<file path="src/rtl/ica_conv_pkg.sv">
// Shared types, constants and fixed-point helpers for the FastICA
// convergence checker. Data words are signed Q11.20 in 32 bits.
package ica_conv_pkg;

  localparam int DW            = 32;
  localparam int ACC_WIDTH_DEF = 36;

  localparam logic [DW-1:0] Q_ONE  = 32'h00100000;
  localparam logic [DW-1:0] Q_MAX  = 32'h7FFFFFFF;
  localparam logic [DW-1:0] Q_MIN  = 32'h80000000;

  typedef logic [1:0] state_t;

  localparam state_t S_IDLE = 2'd0;
  localparam state_t S_MAC  = 2'd1;
  localparam state_t S_CMP  = 2'd2;
  localparam state_t S_DONE = 2'd3;

  // Clamp a sign-extended accumulator value into one data word.
  function automatic logic [DW-1:0] sat_q(input logic signed [63:0] a);
    logic [DW-1:0] r;
    if (a > $signed({32'h0, Q_MAX}))
      r = Q_MAX;
    else if (a < $signed({32'hFFFFFFFF, Q_MIN}))
      r = Q_MIN;
    else
      r = a[DW-1:0];
    return r;
  endfunction

  // Two's complement negation where -min clamps to max.
  function automatic logic [DW-1:0] neg_sat(input logic [DW-1:0] x);
    return (x == Q_MIN) ? Q_MAX : (~x + 1'b1);
  endfunction

  // Magnitude where |min| clamps to max.
  function automatic logic [DW-1:0] abs_sat(input logic [DW-1:0] x);
    return x[DW-1] ? neg_sat(x) : x;
  endfunction

endpackage

</file>
<file path="src/rtl/ica_conv_check_5d_mac.sv">
// Sequential Q-format MAC: acc += (a*b) >>> FRAC_WIDTH, one term per
// enabled cycle. The shifted product is truncated to ACC_WIDTH so the
// accumulator wraps modulo 2^ACC_WIDTH.
module ica_mac_q #(
  parameter int DATA_WIDTH = 32,
  parameter int FRAC_WIDTH = 20,
  parameter int ACC_WIDTH  = 36
) (
  input  logic                  clk,
  input  logic                  reset,
  input  logic                  clr,
  input  logic                  en,
  input  logic [DATA_WIDTH-1:0] a,
  input  logic [DATA_WIDTH-1:0] b,
  output logic [ACC_WIDTH-1:0]  acc
);

  logic signed [2*DATA_WIDTH-1:0] prod;
  logic [ACC_WIDTH-1:0]           term;

  // Full-width signed product, then arithmetic rescale back to Q format.
  always_comb begin
    prod = $signed(a) * $signed(b);
    term = ACC_WIDTH'(prod >>> FRAC_WIDTH);
  end

  // Accumulator register; clr takes priority over en.
  always_ff @(posedge clk) begin
    if (reset || clr)
      acc <= '0;
    else if (en)
      acc <= acc + term;
  end

endmodule

</file>
<file path="src/rtl/ica_conv_check_5d.sv">
// FastICA convergence checker: dot product of the new and previous
// normalised weight vectors, convergence / max-iteration flags and
// iteration count. Optional macro ICA_CONV_SIGN_ALIGN_EN stores the
// negated vector when the dot product is negative.
//
// state  | meaning
// IDLE   | waiting for start
// MAC    | accumulating one element product per cycle
// CMP    | saturate dot, evaluate convergence, bump iteration count
// DONE   | publish results, store vector, pulse done
module ica_conv_check_5d
  import ica_conv_pkg::*;
#(
  parameter int            DIMENSIONS = 5,
  parameter int            DATA_WIDTH = DW,
  parameter int            FRAC_WIDTH = 20,
  parameter int            ACC_WIDTH  = ACC_WIDTH_DEF,
  parameter logic [DW-1:0] EPS        = 32'h00000400,
  parameter int            MAX_ITER   = 64,
  parameter int            ITER_WIDTH = 8
) (
  input  logic                             clk,
  input  logic                             reset,
  input  logic                             clear,
  input  logic                             start,
  input  logic [DIMENSIONS*DATA_WIDTH-1:0] w_new,
  output logic                             busy,
  output logic                             done,
  output logic                             converged,
  output logic                             max_iter_hit,
  output logic [ITER_WIDTH-1:0]            iter_count,
  output logic [DATA_WIDTH-1:0]            dot_out,
  output logic [DIMENSIONS*DATA_WIDTH-1:0] w_prev
);

  localparam int IDX_W = (DIMENSIONS > 1) ? $clog2(DIMENSIONS) : 1;
  localparam logic [IDX_W-1:0] IDX_LAST = IDX_W'(DIMENSIONS - 1);

  state_t                           state;
  logic [IDX_W-1:0]                 idx;
  logic [DIMENSIONS*DATA_WIDTH-1:0] w_cur;
  logic [DIMENSIONS*DATA_WIDTH-1:0] w_store;
  logic                             prev_valid;
  logic [DATA_WIDTH-1:0]            dot_q;
  logic                             conv_q;
  logic                             mit_q;

  logic [ACC_WIDTH-1:0]   acc;
  logic                   mac_clr;
  logic                   mac_en;
  logic signed [63:0]     acc_ext;
  logic [DATA_WIDTH-1:0]  dot_c;
  logic [DATA_WIDTH-1:0]  abs_c;
  logic signed [DATA_WIDTH:0] diff_c;
  logic                   conv_c;
  logic                   mit_c;
  logic [ITER_WIDTH-1:0]  iter_next;

  assign busy    = (state != S_IDLE);
  assign mac_clr = (state == S_IDLE) && start && !clear;
  assign mac_en  = (state == S_MAC);

  ica_mac_q #(
    .DATA_WIDTH (DATA_WIDTH),
    .FRAC_WIDTH (FRAC_WIDTH),
    .ACC_WIDTH  (ACC_WIDTH)
  ) u_mac (
    .clk   (clk),
    .reset (reset),
    .clr   (mac_clr),
    .en    (mac_en),
    .a     (w_prev[idx*DATA_WIDTH +: DATA_WIDTH]),
    .b     (w_cur[idx*DATA_WIDTH +: DATA_WIDTH]),
    .acc   (acc)
  );

  // Convergence decision from the finished accumulator; a magnitude above
  // 1.0 yields a negative difference and therefore also counts as converged.
  always_comb begin
    acc_ext   = 64'($signed(acc));
    dot_c     = sat_q(acc_ext);
    abs_c     = abs_sat(dot_c);
    diff_c    = $signed({1'b0, Q_ONE}) - $signed({1'b0, abs_c});
    conv_c    = prev_valid && (diff_c <= $signed({1'b0, EPS}));
    iter_next = (&iter_count) ? iter_count : iter_count + 1'b1;
    mit_c     = !conv_c && (32'(iter_next) >= 32'(MAX_ITER));
  end

  // Vector kept for the next comparison, optionally sign-aligned.
  always_comb begin
    w_store = w_cur;
`ifdef ICA_CONV_SIGN_ALIGN_EN
    if (dot_q[DATA_WIDTH-1]) begin
      for (int i = 0; i < DIMENSIONS; i++)
        w_store[i*DATA_WIDTH +: DATA_WIDTH] = neg_sat(w_cur[i*DATA_WIDTH +: DATA_WIDTH]);
    end
`endif
  end

  // Sequencer, counters and result/vector storage.
  always_ff @(posedge clk) begin
    if (reset) begin
      state        <= S_IDLE;
      idx          <= '0;
      w_cur        <= '0;
      w_prev       <= '0;
      prev_valid   <= 1'b0;
      dot_q        <= '0;
      conv_q       <= 1'b0;
      mit_q        <= 1'b0;
      done         <= 1'b0;
      converged    <= 1'b0;
      max_iter_hit <= 1'b0;
      iter_count   <= '0;
      dot_out      <= '0;
    end else begin
      done <= 1'b0;
      if (clear) begin
        // Abort any run; the stored vector stays but is no longer trusted.
        state        <= S_IDLE;
        iter_count   <= '0;
        prev_valid   <= 1'b0;
        converged    <= 1'b0;
        max_iter_hit <= 1'b0;
      end else begin
        case (state)
          S_IDLE: begin
            if (start) begin
              w_cur <= w_new;
              idx   <= '0;
              state <= S_MAC;
            end
          end
          S_MAC: begin
            idx <= idx + 1'b1;
            if (idx == IDX_LAST)
              state <= S_CMP;
          end
          S_CMP: begin
            dot_q      <= dot_c;
            conv_q     <= conv_c;
            mit_q      <= mit_c;
            iter_count <= iter_next;
            state      <= S_DONE;
          end
          S_DONE: begin
            done         <= 1'b1;
            converged    <= conv_q;
            max_iter_hit <= mit_q;
            dot_out      <= dot_q;
            w_prev       <= w_store;
            prev_valid   <= 1'b1;
            state        <= S_IDLE;
          end
          default: state <= S_IDLE;
        endcase
      end
    end
  end

endmodule

</file>
<file path="config.mk">
export PLATFORM = ihp-sg13g2
export DESIGN_NAME = ica_conv_check_5d
export DESIGN_NICKNAME = d
export VERILOG_FILES = /design/src/rtl/ica_conv_pkg.sv /design/src/rtl/ica_conv_check_5d_mac.sv /design/src/rtl/ica_conv_check_5d.sv
export SDC_FILE = /design/constraint.sdc
export NUM_CORES = 2
export LEC_CHECK = 0
export ABC_AREA = 1
export BUFFER_PORTS_ARGS = -buffer_cell sg13g2_buf_2
export CAP_MARGIN = 5
export CORE_MARGIN = 18
export CORE_UTILIZATION = 25
export CTS_CLUSTER_SIZE = 4
export DETAILED_ROUTE_END_ITERATION = 7
export GPL_TIMING_DRIVEN = 1
export PLACE_DENSITY = 0.46
export SKIP_LAST_GASP = 1
export SLEW_MARGIN = 5
export SYNTH_ARGS = -nofsm -noshare
export SYNTH_HDL_FRONTEND = slang
export SYNTH_SLANG_ARGS = --single-unit
</file>
<file path="constraint.sdc">
create_clock -name clk -period 16.55 [get_ports clk]
set_input_delay 0.8275 -clock clk [delete_from_list [all_inputs] [get_ports clk]]
set_output_delay 0.8275 -clock clk [all_outputs]
set_load 0.01 [all_outputs]
</file>
### Word level (Yosys, flattened, before mapping)

Cells that the tools add are included.
Widths: inputs -> output; s select.

* reductions and logical operators: 17
* multiplexer cells: 11
* bitwise operators: 2
* add/subtract/negate cells: 5
* shift-type cells: 2
* order comparisons: 4
* div/mod/pow operators: 0
* multipliers: 1
* equality and inequality tests: 7

Operators with widths (count)
* $shiftx 160x9->32: 2
* $mux 32: 4
* $mul 32x32->56: 1
* $add 36x36->36: 1
* $gt 36x32->1 const B: 1
* $lt 36x32->1 const B: 1
* $le 33x12->1 const B: 1
* $sub 21x32->33 const A: 1
* $add 32x1->32 const B: 1
* $eq 32x32->1 const B: 1
* $not 32->32: 1
* $add 8x1->8 const B: 1
* $ge 8x7->1 const B: 1
* $mux 8: 1
* $pmux 2 s4: 1
* $reduce_and 8->1: 1
* $pmux 3 s2: 1
* $reduce_and 2->1: 3
* $reduce_and 3->1: 2
* $eq 2x2->1 const B: 2
* $logic_and 1x1->1: 4
* $mux 2: 2
* $reduce_bool 2->1: 2
* $add 3x1->3 const B: 1
* 11 further kinds: 12

* memory bits (read-only): 0
* output and inout bits: 204
* input bits: 164
* register bits after elaboration: 439
* memories kept: 0
* bits in latches: 0
* memory bits (writable): 0
* word-level logic and storage cells: 63

### Logic depth before layout (Yosys ltp)

* depth in word-level cells: 12
* gate-level depth with buffers: 93
* depth with buffers taken out: 89

### Cells and area by module

From an unflattened synthesis, not the netlist that was laid out.

* cell total of the unflattened synthesis: 10206
* area total of the unflattened synthesis: 114454.1 um2

By module, submodules not included
* ica_mac_q: instances 1, sequential area each 1763.6 um2, area each 77414.9 um2, cells each 7707
* ica_conv_check_5d: instances 1, sequential area each 19742.5 um2, area each 37039.2 um2, cells each 2499

### Least setup slack after synthesis

OpenSTA, ideal clock, no wires.

* path kind: register -> register
* start: register idx[1]
* end: register u_mac.acc[35]
* setup time: 118 ps
* arrival: 5571 ps
* cell stages (with the launch flop): 68
* data required time: 16432 ps
* period minus slack after synthesis: 5689 ps
* buffers on the path: 8
* path slack: 10861 ps
* cells stage by stage: dfrbpq_1 -> buf_16 -> nand2_2 -> buf_16 -> buf_16 -> buf_16 -> nor2_1 -> a21oi_2 -> nand2_1 -> nand2_1 -> nand2b_2 -> buf_16 -> buf_4 -> nand2_1 -> xnor2_1 -> xor2_1 -> xnor2_1 -> a21o_1 -> [... 32 more ...] -> nand2_2 -> nand2_2 -> xnor2_1 -> nand2_1 -> nor2b_2 -> inv_4 -> nor2_1 -> nor2b_1 -> nand2_2 -> nand2_2 -> nand2_2 -> nand2_2 -> nand2_2 -> nand2_1 -> nand2_1 -> nand2_2 -> nor2b_2 -> nor2b_2

* longest elaborated chain between the ends: 3
* elaborated cells on any way between the ends: 4
* those cells by class: 1 x add/sub; 1 x mul; 2 x shift

Ends and longest elaborated chain
* start, declared: line ica_conv_check_5d.sv:40 `logic [IDX_W-1:0] idx;`
* start signal, assigned: line ica_conv_check_5d.sv:135 `idx <= idx + 1'b1;`
* $shiftx 160x9->32 (on tied branches): line ica_conv_check_5d.sv:72, ica_conv_check_5d.sv:73
* $mul 32x32->56 *: line ica_conv_check_5d_mac.sv:23 `prod = $signed(a) * $signed(b);`
* $add 36x36->36 *: line ica_conv_check_5d_mac.sv:32 `acc <= acc + term;`
* end signal, assigned: line ica_conv_check_5d_mac.sv:32
* end, declared: line ica_conv_check_5d_mac.sv:15 `output logic [ACC_WIDTH-1:0] acc`

Mark *: on every way between the ends. The rest lies on a longest branch, timed or not.
A chain may end at the register's enable or synchronous reset.

### Final worst setup path

Same ends and word-level chain as after synthesis.

==> run_results.csv <==
group,metric,value,unit
outcome,run_status,"complete, but fails checks",
outcome,violations,"fanout limit",
sta,setup_violations,0,
global_route,gr-total-overflow,0,
place,routabilityCongestion,0.564,
sta,finClkSkew,57.9,ps
routing,wl_per_cell,30.5,µm
finish,area_growth,7.76,%
finish,nets,10900,
pwr,powerDensity,28.0,mW/mm²
die,tapCellCount,0,
routing,antenna_left,0,
routing,remaining_drc_errors,0,
synthesis,synthTopCellsByArea,"dfrbpq_1 (19%), xor2_1 (15%), xnor2_1 (9.3%)",
finish,final_common_cell,"nand2_1",
critical_path,required,16790,ps
global_route,antenna_found_initial,3,
sta,min_period_over_period,51.9,%
finish,final_cell_mix,"nand2_1 (1336), nor2_1 (1254), xor2_1 (1192)",
synthesis,synth.largest_area_cell,"dfrbpq_1",
clocking,cts_tree,"built",
sta,setup_ws,7970,ps
routing,vias,60900,
worst_hold_path,min_path_type,"flop to flop",
routing,firstDrtPassIters,5,
critical_path,crit_top_cell,"nand2_2",
sta,finalHoldViolations,0,
routing,drtIter0Drc,2702,
global_route,grt_pass1_vias,60900,
clocking,cts_hold_buf,0,
sta,worstMarginPinSlew,1120,ps
pwr,peakVddDrop,2.19,mV
sta,relSlewSlack,55.5,%
clocking,clockBufferDepth,3,
clocking,ctsResizeCount,0,
clocking,clkLatencyLatePin,410,ps
die,rows,178,
critical_path,crit_arrival,8820,ps
pwr,power,3420,µW
global_route,track_usage,8.16,%
place,dp.cells,10600,
synthesis,yosysSeqAreaShare,18.9,%
clocking,cts_setup_buffers,0,
routing,via_per_inst,5.68,
pwr,power_leakage,21.0,µW
synthesis,yosysTopAreaCellShare,18.9,%
synthesis,yosysUniqueCellTypes,35,
die,io_pins,368,
synthesis,syn-cell-area,0.114,mm²
clocking,cts-root-buf,"buf_16",
critical_path,endpoint_kind,"flop",
critical_path,cp-start-kind,"flop",
routing,finalWirelength,327000,µm
die,die-area,0.505,mm²
clocking,clock_sinks,439,
clocking,cts_made_buffers,127,
die,die_y,710,µm
sta,slew_violations,0,
place,numPortBuffers,367,
die,die_w,710,µm
synthesis,avgSynthCellArea,11.6,µm²
synthesis,yosys_register_bits,439,
sta,rsz0062_at_grt,"false",
die,start_util,25.1,%
clocking,clk_pin_slew,20,ps
sta,fmaxAchievable,116,MHz
sta,drv_fanout,1,
place,pre_cts_ws,8070,ps
finish,drive_gt1_share,8.19,%
finish,stdcell_count,10700,
critical_path,cpPeakStageDelay,510,ps
global_route,grt_pass1_wl,468000,µm
place,dp_hpwl,287000,µm
critical_path,slowest_stage,"a22oi_1",
synthesis,ys_warn_count,1,
global_route,grt_max_degree,17,
sta,finalCriticalPeriod,8580,ps
sta,tns,0,ps
synthesis,syn-instance-count,9832,
critical_path,critical_path_class,"flop to flop",
job,drv_cap,0,
die,core,0.453,mm²
critical_path,cp_max_fo,8,
clocking,cts.htree.levels,4,
[logic make-up (layout without fill, tap and decap cells)]
family	count (synthesis)	count (layout)	share of synthesized area, %
XOR/XNOR	1918	1918	24.5
flip-flops	439	439	18.9
other	1	440	0.00638
buffers and inverters	1505	1952	11.1
AO/OA/AOI/OAI	1971	1971	17.0
AND/OR/NAND/NOR	3998	3998	28.4
[where the power goes]
part | total, µW | switching, µW | internal, µW
clock network | 1610 | 460 | 1130
logic | 325 | 227 | 96.8
registers | 1490 | 16.7 | 1480
[cells in the mapped netlist]
cell type,instances
a21oi_1,922
buf_1,278
inv_4,12
inv_1,888
buf_2,100
nand2_1,1336
nand2b_2,16
nand3b_1,9
dfrbpq_1,439
or2_1,12
nand2_2,224
nor2b_2,11
nand3_1,274
o21ai_1,601
nor2_2,54
nor2b_1,218
xnor2_1,726
buf_4,69
nand4_1,16
xor2_1,1192
inv_16,3
inv_8,2
a21o_1,335
nor3_1,24
a22oi_1,91
inv_2,44
nor2_1,1254
and2_1,277
buf_8,76
nand2b_1,241
a21oi_2,16
buf_16,33
a221oi_1,6
tiehi,1
nor4_1,32
[worst max-delay path, delay by kind of cell (launching register included)]
family          cells  cell delay [ps]
simple gates       35             3150
buf+inv            10             1900
xor+xnor           14             2420
flops               1              330
compound gates      2              620
[flip-flops by register name, indices dropped and copies added (netlist names)]
signal	count
w_cur	160
w_prev	160
u_mac.acc	36
dot_out	32
dot_q	32
iter_count	8
idx	3
state	2
conv_q	1
converged	1
done	1
max_iter_hit	1
mit_q	1
prev_valid	1
[stage by stage]
step / hold WS (ps) / instance area, µm² / util (%)
floorplan: 262 / 117000 / -
global placement: 280 / 117000 / 25.7
detailed placement: 279 / 117000 / 25.7
CTS: 283 / 123000 / 27.0
global route: 236 / 123000 / 27.0
finish: 284 / 123000 / 27.0
[per-layer routing]
metal	vias to the layer above	global-route usage (%)	share of wire [%]	wire (µm)
Metal5	-	0	0.0015	5
Metal4	2	0.217	2.6	8600
Metal3	889	14.0	47	152000
Metal2	27600	18.8	51	166000
Metal1	32500	-	-	-
[final cells by class]
cell class	count	area (µm²)
fillers	32200	331000
inverters	949	5420
flip-flops and latches	439	21500
diodes	1	5.44
repair buffers	873	7000
tie cells	439	3190
multi-input cells	7887	79500
clock inverters	1	5.44
clock buffers	129	5850
[final timing paths]
path                                  from                         end  slack (ps)  cells past startpoint
setup / recovery       idx[1]$_SDFFE_PP0P_  u_mac.acc[35]$_SDFFE_PP0P_        7970                     61
hold / removal    dot_out[23]$_SDFFE_PP0P_    dot_out[23]$_SDFFE_PP0P_         280                      2
setup reg to reg       idx[1]$_SDFFE_PP0P_  u_mac.acc[35]$_SDFFE_PP0P_        7970                     61
hold reg to reg   dot_out[23]$_SDFFE_PP0P_    dot_out[23]$_SDFFE_PP0P_         280                      2
(Power assumes the default switching activity.)
